`src/rtl/sim_halt_monitor_pkg.sv`:
```
// sim_monitor_pkg
// Shared definitions for the end-of-run monitor: the controller state
// encoding, the default "test passed" trap code, the default counter width
// and the slot numbers of the three performance counters.
package sim_monitor_pkg;

  typedef enum logic [1:0] {
    ST_IDLE  = 2'd0,
    ST_RUN   = 2'd1,
    ST_DRAIN = 2'd2,
    ST_DONE  = 2'd3
  } state_e;

  // Trap immediate that marks a passing test.
  localparam logic [25:0] END_CODE_DEFAULT = 26'h300;

  // Default width of a saturating counter.
  localparam int SAT_W_DEFAULT = 32;

  // Slots in the monitor's counter bank.
  localparam int CNT_CYCLE  = 0;
  localparam int CNT_RETIRE = 1;
  localparam int CNT_STALL  = 2;
  localparam int CNT_NUM    = 3;

endpackage

```
`src/rtl/sim_halt_monitor_sat_counter.sv`:
```
// sat_counter
// Up-counter that sticks at its all-ones value instead of wrapping.
// Ports:
//   clk   - clock, rising edge
//   reset - asynchronous active-high reset, clears the count
//   clr   - synchronous clear (wins over inc)
//   inc   - add one this cycle unless already at maximum
//   q     - current count
module sat_counter
  import sim_monitor_pkg::*;
#(
  parameter int W = SAT_W_DEFAULT
) (
  input  logic         clk,
  input  logic         reset,
  input  logic         clr,
  input  logic         inc,
  output logic [W-1:0] q
);

  logic [W-1:0] count_q;
  logic [W-1:0] count_d;

  always_comb begin
    count_d = count_q;
    if (clr) begin
      count_d = '0;
    end else if (inc && (count_q != '1)) begin
      count_d = count_q + 1'b1;
    end
  end

  always_ff @(posedge clk or posedge reset) begin
    if (reset) begin
      count_q <= '0;
    end else begin
      count_q <= count_d;
    end
  end

  assign q = count_q;

endmodule

```
`src/rtl/sim_halt_monitor.sv`:
```
// sim_halt_monitor
// End-of-run monitor for the pipelined processor. Once enabled it watches
// the MEM-stage trap, retirements and stalls, runs a watchdog, drains the
// pipeline for DRAIN_CYCLES after a trap and then reports pass / fail /
// timeout together with performance counters. All outputs are registered.
// Ports:
//   clk, reset         - clock and asynchronous active-high reset
//   enable             - start a run (looked at only in IDLE)
//   clear              - leave DONE for IDLE (looked at only in DONE)
//   trap_mem/trap_code - trap valid in MEM and its immediate
//   retire_valid       - one instruction retired this cycle
//   stall              - hazard stall this cycle
//   done/halt_req      - run finished (sticky), pipeline freeze request
//   pass/timed_out     - finished on END_CODE / finished by the watchdog
//   trap_code_q        - trap code captured at the finishing trap
//   cycle_count, retire_count, stall_count - saturating counters
module sim_halt_monitor
  import sim_monitor_pkg::*;
#(
  parameter int                CNT_W        = 32,
  parameter int                TIMEOUT      = 5000,
  parameter int                DRAIN_CYCLES = 10,
  parameter int                TRAP_W       = 26,
  parameter logic [TRAP_W-1:0] END_CODE     = TRAP_W'(END_CODE_DEFAULT)
) (
  input  logic              clk,
  input  logic              reset,
  input  logic              enable,
  input  logic              clear,
  input  logic              trap_mem,
  input  logic [TRAP_W-1:0] trap_code,
  input  logic              retire_valid,
  input  logic              stall,
  output logic              done,
  output logic              pass,
  output logic              timed_out,
  output logic              halt_req,
  output logic [TRAP_W-1:0] trap_code_q,
  output logic [CNT_W-1:0]  cycle_count,
  output logic [CNT_W-1:0]  retire_count,
  output logic [CNT_W-1:0]  stall_count
);

  // A zero-cycle drain still needs a legal (unused) counter width.
  localparam int DRAIN_W = (DRAIN_CYCLES > 0) ? $clog2(DRAIN_CYCLES + 1) : 1;
  localparam logic [DRAIN_W-1:0] DRAIN_LAST =
    DRAIN_W'((DRAIN_CYCLES > 0) ? DRAIN_CYCLES - 1 : 0);

  // The cycle counter saturates, so a limit it can never reach must never
  // fire (a truncated compare would otherwise alias onto a small value).
  localparam bit               WD_REACHABLE = ($clog2(TIMEOUT) <= CNT_W);
  localparam logic [CNT_W-1:0] WD_LAST      = CNT_W'(TIMEOUT - 1);

  state_e              state_q, state_d;
  logic [DRAIN_W-1:0]  drain_q, drain_d;
  logic                done_q, done_d;
  logic                pass_q, pass_d;
  logic                timed_out_q, timed_out_d;
  logic [TRAP_W-1:0]   code_q, code_d;

  logic                cnt_clr;
  logic [CNT_NUM-1:0]  cnt_inc;
  logic [CNT_W-1:0]    cnt_val [CNT_NUM];
  logic                wd_hit;

  assign wd_hit = WD_REACHABLE && (cnt_val[CNT_CYCLE] == WD_LAST);

  // Counter bank: cleared on the IDLE->RUN edge, frozen outside RUN/DRAIN.
  assign cnt_clr = (state_q == ST_IDLE) && enable;
  assign cnt_inc[CNT_CYCLE]  = (state_q == ST_RUN) || (state_q == ST_DRAIN);
  assign cnt_inc[CNT_RETIRE] = ((state_q == ST_RUN) || (state_q == ST_DRAIN)) && retire_valid;
  assign cnt_inc[CNT_STALL]  = (state_q == ST_RUN) && stall;

  genvar gi;
  generate
    for (gi = 0; gi < CNT_NUM; gi++) begin : g_cnt
      sat_counter #(.W(CNT_W)) u_cnt (
        .clk   (clk),
        .reset (reset),
        .clr   (cnt_clr),
        .inc   (cnt_inc[gi]),
        .q     (cnt_val[gi])
      );
    end
  endgenerate

  always_comb begin
    state_d     = state_q;
    drain_d     = drain_q;
    done_d      = done_q;
    pass_d      = pass_q;
    timed_out_d = timed_out_q;
    code_d      = code_q;
    case (state_q)
      ST_IDLE: begin
        if (enable) begin
          state_d     = ST_RUN;
          done_d      = 1'b0;
          pass_d      = 1'b0;
          timed_out_d = 1'b0;
          code_d      = '0;
        end
      end
      ST_RUN: begin
        // Trap is checked first so it beats a simultaneous watchdog expiry.
        if (trap_mem) begin
          code_d  = trap_code;
          pass_d  = (trap_code == END_CODE);
          drain_d = '0;
          if (DRAIN_CYCLES == 0) begin
            state_d = ST_DONE;
            done_d  = 1'b1;
          end else begin
            state_d = ST_DRAIN;
          end
        end else if (wd_hit) begin
          state_d     = ST_DONE;
          done_d      = 1'b1;
          timed_out_d = 1'b1;
          pass_d      = 1'b0;
        end
      end
      ST_DRAIN: begin
        if (drain_q == DRAIN_LAST) begin
          state_d = ST_DONE;
          done_d  = 1'b1;
        end else begin
          drain_d = drain_q + 1'b1;
        end
      end
      ST_DONE: begin
        if (clear) begin
          state_d     = ST_IDLE;
          done_d      = 1'b0;
          pass_d      = 1'b0;
          timed_out_d = 1'b0;
          code_d      = '0;
        end
      end
      default: begin
        state_d = ST_IDLE;
      end
    endcase
  end

  always_ff @(posedge clk or posedge reset) begin
    if (reset) begin
      state_q     <= ST_IDLE;
      drain_q     <= '0;
      done_q      <= 1'b0;
      pass_q      <= 1'b0;
      timed_out_q <= 1'b0;
      code_q      <= '0;
    end else begin
      state_q     <= state_d;
      drain_q     <= drain_d;
      done_q      <= done_d;
      pass_q      <= pass_d;
      timed_out_q <= timed_out_d;
      code_q      <= code_d;
    end
  end

  assign done         = done_q;
  assign halt_req     = done_q;
  assign pass         = pass_q;
  assign timed_out    = timed_out_q;
  assign trap_code_q  = code_q;
  assign cycle_count  = cnt_val[CNT_CYCLE];
  assign retire_count = cnt_val[CNT_RETIRE];
  assign stall_count  = cnt_val[CNT_STALL];

endmodule
```
`config.mk`:
```
export PLATFORM = ihp-sg13g2
export DESIGN_NAME = sim_halt_monitor
export DESIGN_NICKNAME = d
export VERILOG_FILES = /design/src/rtl/sim_halt_monitor_pkg.sv /design/src/rtl/sim_halt_monitor_sat_counter.sv /design/src/rtl/sim_halt_monitor.sv
export SDC_FILE = /design/constraint.sdc
export NUM_CORES = 1
export LEC_CHECK = 0
export ABC_AREA = 1
export BUFFER_PORTS_ARGS = -buffer_cell sg13g2_buf_2
export CAP_MARGIN = 40
export CORE_MARGIN = 25
export CORE_UTILIZATION = 58
export CTS_CLUSTER_DIAMETER = 50
export CTS_CLUSTER_SIZE = 7
export DETAILED_ROUTE_END_ITERATION = 7
export PLACE_DENSITY_LB_ADDON = 0.1
export SLEW_MARGIN = 10
export SYNTH_ARGS = -nofsm -noshare
export SYNTH_HDL_FRONTEND = slang
export SYNTH_SLANG_ARGS = --single-unit
```
`constraint.sdc`:
```
create_clock -name clk -period 10.1 [get_ports clk]
set_input_delay 3.03 -clock clk [delete_from_list [all_inputs] [get_ports clk]]
set_output_delay 3.03 -clock clk [all_outputs]
set_load 0.02 [all_outputs]
```
==> flow_summary.toml, run 1 <==
[clock_tree]
tritoncts = "done"
cts.sinks = 131
cts_buffers = 49
ctsHoldBuffers = 0
cts_setup_buffers = 0
cts_root_buf = "buf_8"
cts_resized = 0
clk_pin_slew_ps = 20
clkLatencyLatePin_ps = 370
clockBufferDepth = 3
htree_levels = 5

[drt]
ant_nets = 0
viasPerCell = 6.05
routed_wirelength_um = 28000
firstDrtPassIters = 5
drt_iter0_drc = 398
wl_metal2_um = 15300
wl_metal3_um = 11800
wl_per_cell_um = 26.0
num_vias = 6505
drc = 0
route.metal4.wl_um = 895

[critical_path]
crit_fanout = 8
r2r_start = "g_cnt[2].u_cnt.q[0]$_DFFE_PP0P_"
end_kind = "async pin"
max_stage_delay_ps = 260
crit_path_end = "trap_code_q[10]$_DFFE_PP0P_"
critical_path_class = "in2async"
crit_path_start = "reset"
cp_num_cells = 8
crit_chain = "buf_2 > inv_1 > buf_1 > buf_1 > buf_1 > buf_1 > buf_1 > buf_1"
cp-start-kind = "primary input"
worstRegToRegCells = 19
critical_path.top_delay_family = "buffers and inverters"
crit_buf_inv = 8
worstPathArrival_ps = 4590
crit_top_cell = "buf_1"
cp_data_required_time_ps = 10310
crit_slowest_cell = "buf_1"
rrSetupSlack_ps = 5970
reg2reg_to = "g_cnt[2].u_cnt.q[22]$_DFFE_PP0P_"

[synth]
synth.distinct_cells = 26
yosysTopAreaCellShare_pct = 51.9
netlist_instances = 838
yosysTopAreaCell = "dfrbpq_1"
ys_ff_latch = 131
syn_area_per_cell_um2 = 14.8
ys.flop_type = "dfrbpq_1"
synth_area_leaders = "dfrbpq_1, nand2_1, nand4_1, nand3_1, inv_1"
yosysSeqAreaShare_pct = 51.9
yosysWarnings = 1
netlist_area_mm2 = 0.0124
synth_nets = 871

[sta]
setup_viol = 0
fmax_ghz = 0.228
slew_violations = 0
hold_ws_ps = 286
period_minus_slack_ps = 4380
relSlewSlack_pct = 82.8
finalCritPeriodShare_pct = 43.4
tightestPinTransition_ps = 430
finalSetupTns_ps = 0
drv_fanout = 1
finalClockSkew_ps = 7.49
rsz0062_at_grt = "false"
finalHoldViolCount = 0

[final_layout]
fin_util_pct = 73.9
fillers = 952
syn2layout_area_growth_pct = 24.8
layout-drive-gt1-share_pct = 22.3
fin_nets = 1107
diodes = 0

[status]
status = "complete, but fails checks"
violations = "fanout limit"

[min_path]
hp-class = "reg2reg"

[placed_design]
place.gp.congestion = 0.615
hpwl_um = 22000
numPortBuffers = 158

[floorplan]
core_region_area_mm2 = 0.0209
row_count = 38
boundaryPins = 159
die-height_um = 196
dieWidth_um = 196
initial_core_util_pct = 59.2
dieArea_mm2 = 0.0384
nWellTaps = 0

[global_routing]
antenna_found_initial = 0
track_usage_pct = 9.70
grt_max_degree = 17
grt_overflow = 0
grt_pass1_vias = 6546
grt_pass1_wl_um = 43900

[power]
totalPowerFinal_mw = 1.81
power_leakage_nw = 448
max-vdd-ir-drop_mv = 1.21
p_per_area_mw_per_mm2 = 117

[job]
maxCapViolations = 0
-- layout make-up --
cell class                 instances  area (um^2)  share of cell area (%)
clock buffer                      49         1500                    9.75
clock inverter                     3         16.3                   0.106
inverter                         114          626                    4.06
multi-input combinational        556         4970                    32.2
sequential                       131         6420                    41.6
timing repair buffer             222         1900                    12.3
-- cell families (layout without fill, tap and decap cells) --
kind of cell / count (synthesis) / in the layout / synth area share, %
xor+xnor: 12 / 12 / 1.41
simple gates: 482 / 482 / 34.2
flops: 131 / 131 / 51.9
compound gates: 62 / 62 / 4.59
buf+inv: 151 / 388 / 7.88
-- worst min-delay path by stage --
stage	start	slack (ps)	end	cells past startpoint
finish	trap_code_q[13]$_DFFE_PP0P_	290	trap_code_q[13]$_DFFE_PP0P_	2
global route	trap_code_q[8]$_DFFE_PP0P_	300	trap_code_q[8]$_DFFE_PP0P_	2
CTS	trap_code_q[13]$_DFFE_PP0P_	290	trap_code_q[13]$_DFFE_PP0P_	2
detailed placement	trap_code_q[13]$_DFFE_PP0P_	280	trap_code_q[13]$_DFFE_PP0P_	2
global placement	trap_code_q[7]$_DFFE_PP0P_	280	trap_code_q[7]$_DFFE_PP0P_	2
floorplan	state_q[0]$_DFFE_PP0P_	270	state_q[0]$_DFFE_PP0P_	1
-- per-stage QoR --
step,setup WS (ps),area (um^2),std cells
6_report,5720,15400,1075
5_1_grt,5480,15400,1075
4_1_cts,5720,15400,1075
3_5_place_dp,5340,13900,1023
3_3_place_gp,5420,13900,1023
2_1_floorplan,4620,12400,838
-- metal layers --
| metal | GRT usage, % | vias up | share of wire [%] |
|---|---|---|---|
| Metal5 | 0 | - | 0 |
| Metal4 | 0.251 | 0 | 3.2 |
| Metal3 | 14.5 | 190 | 42 |
| Metal2 | 25.2 | 2975 | 55 |
| Metal1 | - | 3340 | - |
-- report_power, final --
part / internal [mW] / switching, mW
Clock: 0.469 / 0.191
Sequential: 0.811 / 0.0330
Combinational: 0.0920 / 0.215
Total: 1.37 / 0.439
-- cell usage after synthesis, types with 9 or more instances --
| library cell | instances |
|---|---|
| nor2_1 | 75 |
| o21ai_1 | 39 |
| nand2b_1 | 24 |
| nor3_2 | 9 |
| nor3_1 | 42 |
| a21oi_1 | 21 |
| buf_1 | 28 |
| nand4_1 | 61 |
| nor2b_1 | 19 |
| nand2_1 | 141 |
| inv_1 | 113 |
| dfrbpq_1 | 131 |
| nand2_2 | 23 |
| nand3_1 | 72 |
-- worst min-delay path: stages, from the launching register on --
cell and delay [ps]:
dfrbpq_1 170, nand2_1 40, o21ai_1 40
-- cell usage in the layout (no fill, tap or decap) --
| master | n |
|---|---|
| buf_2 | 158 |
| nand2_1 | 141 |
| dfrbpq_1 | 131 |
| inv_1 | 116 |
| nor2_1 | 75 |
| nand3_1 | 72 |
| buf_1 | 64 |
| nand4_1 | 61 |
| nor3_1 | 42 |
| o21ai_1 | 39 |
| buf_8 | 33 |
| nand2b_1 | 24 |
| nand2_2 | 23 |
| a21oi_1 | 21 |
| nor2b_1 | 19 |
| buf_16 | 16 |
| nor3_2 | 9 |
| nor4_1 | 8 |
| xnor2_1 | 7 |
| xor2_1 | 5 |
| and2_1 | 4 |
| and3_1 | 3 |
| inv_4 | 1 |
| a21o_1 | 1 |
| nand3b_1 | 1 |
| a22oi_1 | 1 |
-- registers in the layout (all words and copies together), names as in the netlist --
register,count
drain_q,4
trap_code_q,26
pass,1
done,1
timed_out,1
g_cnt.u_cnt.q,96
state_q,2
Power figures use the tool's default switching activity.
==> run 2, diff against run 1 <==
CORE_UTILIZATION = 50   (was 58)
clock period = 3.5 ns   (was 10.1 ns; I/O delays follow)
==> flow_summary.toml, run 2 (synthesized netlist as in run 1, its figures left out) <==
[status]
status = "complete, but fails checks"
violations = "fanout limit"

[placed_design]
post_dp_cell_area_mm2 = 0.0140
numPortBuffers = 158
hpwl_um = 20800
place.gp.congestion = 0.572

[final_layout]
fin_nets = 1128
fin_util_pct = 64.3
fillers = 1301
layout-drive-gt1-share_pct = 22.3
final_area_mm2 = 0.0156
diodes = 0
layout_common_cells = "buf_2, nand2_1, dfrbpq_1"
multiInputGateArea_mm2 = 0.00497
syn2layout_area_growth_pct = 26.1
register_area_mm2 = 0.00642
largest_reg_flops = 96
final_common_cell = "buf_2"

[global_routing]
grt_pass1_wl_um = 41500
grt_pass1_vias = 6458
track_usage_pct = 8.31
grt_max_degree = 17
antenna_found_initial = 0
grt_overflow = 0

[critical_path]
crit_chain = "nand2_1 > nor3_1 > nand4_1 > buf_2 > nor3_2 > nand4_1 > nor3_1 > nand4_1 > nor3_2 > nand4_1 > buf_2 > nor3_1 > nand4_1 > buf_2 > nor3_2 > nand4_1 > buf_1 > buf_1 > buf_1 > nand2_1 > nand2_1 > a21oi_1"
worstPathArrival_ps = 3440
crit_buf_inv = 6
critical_path_class = "reg2reg"
critical_path.top_delay_family = "simple AND/OR/NAND/NOR gates"
crit_slowest_cell = "nor3_1"
crit_fanout = 8
cp_data_required_time_ps = 3740
max_stage_delay_ps = 230
end_kind = "flop"
crit_top_cell = "nand4_1"
cp-start-kind = "flop"

[floorplan]
row_count = 41
boundaryPins = 159
nWellTaps = 0
dieWidth_um = 207
die-height_um = 207
dieArea_mm2 = 0.0429
initial_core_util_pct = 51.0
core_region_area_mm2 = 0.0243

[drt]
viasPerCell = 5.66
firstDrtPassIters = 4
drt_iter0_drc = 298
num_vias = 6205
drc = 0
wl_per_cell_um = 24.3
routed_wirelength_um = 26700
ant_nets = 0

[sta]
finalCritPeriodShare_pct = 91.4
period_minus_slack_ps = 3200
setup_viol = 0
fmax_ghz = 0.313
tightestPinTransition_ps = 455
finalClockSkew_ps = 9.10
relSlewSlack_pct = 81.9
drv_fanout = 1
slew_violations = 0
finalHoldViolCount = 0

[clock_tree]
clk_pin_slew_ps = 20
cts.sinks = 131
cts_resized = 0
htree_levels = 5
cts_root_buf = "buf_8"
ctsHoldBuffers = 0
cts_buffers = 49
tritoncts = "done"
clkLatencyLatePin_ps = 370
clockBufferDepth = 3

[job]
maxCapViolations = 0

[power]
totalPowerFinal_mw = 5.22
p_per_area_mw_per_mm2 = 335
power_leakage_nw = 632
max-vdd-ir-drop_mv = 3.18

[min_path]
hp-class = "reg2reg"
==> run 2: cell types whose count changed in the layout (fill, tap and decap cells not counted), sizes merged <==
| cell | before | now |
|---|---|---|
| buf | 271 | 292 |
==> run 2: metal layers <==
metal	vias up	track usage (%)	routed length, um	share of wire, %
Metal3	82	13.2	11700	44
Metal1	3364	-	-	-
Metal4	0	0.156	523	2.0
Metal5	-	0	0	0
Metal2	2759	20.7	14500	54
==> run 2: final timing paths <==
| path | depth (start not counted) | endpoint | from | slack, ps |
|---|---|---|---|---|
| min in group asynchronous | 2 | g_cnt[0].u_cnt.q[22]$_DFFE_PP0P_ | reset | 980 |
| worst min register to register | 2 | trap_code_q[1]$_DFFE_PP0P_ | trap_code_q[1]$_DFFE_PP0P_ | 280 |
| worst max-delay path | 22 | g_cnt[1].u_cnt.q[2]$_DFFE_PP0P_ | g_cnt[1].u_cnt.q[1]$_DFFE_PP0P_ | 300 |
| max in group asynchronous | 5 | trap_code_q[1]$_DFFE_PP0P_ | reset | 1750 |
| worst max register to register | 22 | g_cnt[1].u_cnt.q[2]$_DFFE_PP0P_ | g_cnt[1].u_cnt.q[1]$_DFFE_PP0P_ | 300 |
| worst min-delay path | 2 | trap_code_q[1]$_DFFE_PP0P_ | trap_code_q[1]$_DFFE_PP0P_ | 280 |
==> run 2: layout make-up <==
cell class                 instances  share of cell area, %
clock buffer                      49                   9.65
clock inverter                     3                  0.105
inverter                         114                   4.01
multi-input combinational        556                   31.9
sequential                       131                   41.2
timing repair buffer             243                   13.2
==> run 2: tightest hold or removal path: cells and delay by family (launching register included) <==
family          cells  cell delay [ps]
compound gates      1               40
flops               1              170
simple gates        1               40
==> run 2: through the flow <==
step | hold WS (ps) | std cells | TNS (ps) | setup WS, ps
floorplan | 270 | 838 | 0 | 3.09
global placement | 278 | 1035 | 0 | 308
detailed placement | 281 | 1035 | 0 | 199
CTS | 289 | 1087 | 0 | 162
global route | 295 | 1096 | -14.7 | -10.5
finish | 285 | 1096 | 0 | 300
==> run 2: what timing repair did <==
action | CTS | global route
setup buffers | 0 | 9
hold endpoints to repair | 0 | 0
setup endpoints to repair | 0 | 29
==> run 2: power by group <==
group	internal, mW	switching [mW]
Combinational	0.271	0.613
Clock	1.35	0.549
Sequential	2.34	0.0865
Total	3.97	1.25
==> run 3, diff against run 2 <==
PLACE_DENSITY = 0.87   (was default)
PLACE_DENSITY_LB_ADDON = default   (was 0.1)
==> flow_summary.toml, run 3 (synthesized netlist as in run 1, its figures left out) <==
[sta]
hold_ws_ps = 287
finalHoldViolCount = 0
finalSetupTns_ps = 0
period_minus_slack_ps = 3190
tightestPinTransition_ps = 318
relSlewSlack_pct = 87.3
fmax_ghz = 0.313
finalCritPeriodShare_pct = 91.2
slew_violations = 0
drv_fanout = 1
finalClockSkew_ps = 5.40
setup_viol = 0

[power]
power_leakage_nw = 646
p_comb_share_pct = 17.1
seq_power_share_pct = 46.6
max-vdd-ir-drop_mv = 4.99
totalPowerFinal_mw = 5.21
p_sw_share_pct = 23.9
internal_power_mw = 3.97
p_per_area_mw_per_mm2 = 334
clock_power_share_pct = 36.4
p_sw_mw = 1.25

[drt]
num_vias = 6531
wl_per_cell_um = 24.7
routed_wirelength_um = 27100
firstDrtPassIters = 4
drt_iter0_drc = 427
viasPerCell = 5.95
ant_nets = 0
drc = 0

[global_routing]
grt_overflow = 0
grt_pass1_vias = 6217
grt_use_metal4_pct = 0
antenna_found_initial = 0
grt_max_degree = 17
metal3_usage_pct = 12.6
track_usage_pct = 8.33
grt_pass1_wl_um = 41600
busiest_layer = "Metal2"
metal2_usage_pct = 21.8

[floorplan]
initial_core_util_pct = 51.0
nWellTaps = 0
boundaryPins = 159
dieWidth_um = 207
dieArea_mm2 = 0.0429
core_region_area_mm2 = 0.0243
die-height_um = 207
row_count = 41

[critical_path]
crit_path_start = "g_cnt[2].u_cnt.q[2]$_DFFE_PP0P_"
cp-start-kind = "flop"
worstPathArrival_ps = 3440
crit_slowest_cell = "dfrbpq_1"
crit_fanout = 8
end_kind = "flop"
max_stage_delay_ps = 230
r2r_start = "g_cnt[2].u_cnt.q[2]$_DFFE_PP0P_"
cp_data_required_time_ps = 3740
critical_path_class = "reg2reg"
crit_chain = "inv_1 > nor3_2 > nand4_1 > nor3_2 > nand4_1 > buf_2 > nor3_2 > nand4_1 > nor3_2 > nand4_1 > nor3_2 > nand4_1 > buf_2 > nor3_2 > nand4_1 > nand2_2 > buf_1 > nand3_1 > nand2_2"

[final_layout]
final_common_cell = "buf_2"
largest_reg_flops = 96
fin_nets = 1129
layout-drive-gt1-share_pct = 22.2
syn2layout_area_growth_pct = 26.2
multiInputGateArea_mm2 = 0.00498
fillers = 1221
final_area_mm2 = 0.0156
register_area_mm2 = 0.00642
layout_common_cells = "buf_2, nand2_1, dfrbpq_1"
diodes = 0

[clock_tree]
clkLatencyLatePin_ps = 370
cts.sinks = 131
htree_levels = 5
tritoncts = "done"
clockBufferDepth = 3
ctsHoldBuffers = 0
cts_root_buf = "buf_8"
cts_buffers = 49
clk_pin_slew_ps = 30

[min_path]
hp-start = "trap_code_q[1]$_DFFE_PP0P_"
hp-class = "reg2reg"

[placed_design]
hpwl_um = 21300
post_dp_cell_area_mm2 = 0.0140
place.gp.congestion = 0.540
numPortBuffers = 158

[status]
status = "complete, but fails checks"
violations = "fanout limit"

[job]
maxCapViolations = 0
[run 3: layout make-up]
type / instances / area share (%)
Clock buffer: 49 / 9.64
Multi-Input combinational cell: 556 / 31.9
Inverter: 114 / 4.01
Sequential cell: 131 / 41.1
Timing Repair Buffer: 244 / 13.2
Clock inverter: 3 / 0.105
[run 3: layer usage]
layer   wire length [um]  up-vias
Metal1                 -     3381
Metal2             15000     2989
Metal5                15        -
Metal3             11400      158
Metal4               706        3
[run 3: final timing paths]
kind / to / slack (ps) / depth (start not counted)
worst min register to register: trap_code_q[1]$_DFFE_PP0P_ / 290 / 2
min in group asynchronous: g_cnt[1].u_cnt.q[3]$_DFFE_PP0P_ / 1060 / 3
max in group asynchronous: g_cnt[2].u_cnt.q[10]$_DFFE_PP0P_ / 1790 / 5
worst max-delay path: g_cnt[2].u_cnt.q[8]$_DFFE_PP0P_ / 310 / 19
worst max register to register: g_cnt[2].u_cnt.q[8]$_DFFE_PP0P_ / 310 / 19
worst min-delay path: trap_code_q[1]$_DFFE_PP0P_ / 290 / 2
[run 3: timing repair]
item / in CTS / in global routing
setup buffers: 0 / 10
resized for setup: 0 / 1
endpoints found under the setup margin: 0 / 53
[run 3: per-stage QoR]
step	instances	setup slack (ps)	util [%]
finish	1097	309	64.3
global placement	1035	468	57.7
global route	1097	-70.8	64.3
floorplan	838	3.09	-
CTS	1087	125	64.0
detailed placement	1035	211	57.7
[run 3: worst max-delay path, delay by kind of cell (launching register included)]
family	cells	cell delay, ps
flip-flops	1	230
AND/OR/NAND/NOR	15	2300
buffers and inverters	4	510
[run 3: power groups by stage]
stage | combinational, mW | sequential [mW] | clock (mW)
floorplan | 0.460 | 2.54 | 0
global placement | 0.875 | 2.44 | 0
detailed placement | 0.892 | 2.45 | 0
CTS | 0.899 | 2.43 | 1.92
global route | 0.990 | 2.45 | 1.99
finish | 0.890 | 2.43 | 1.90
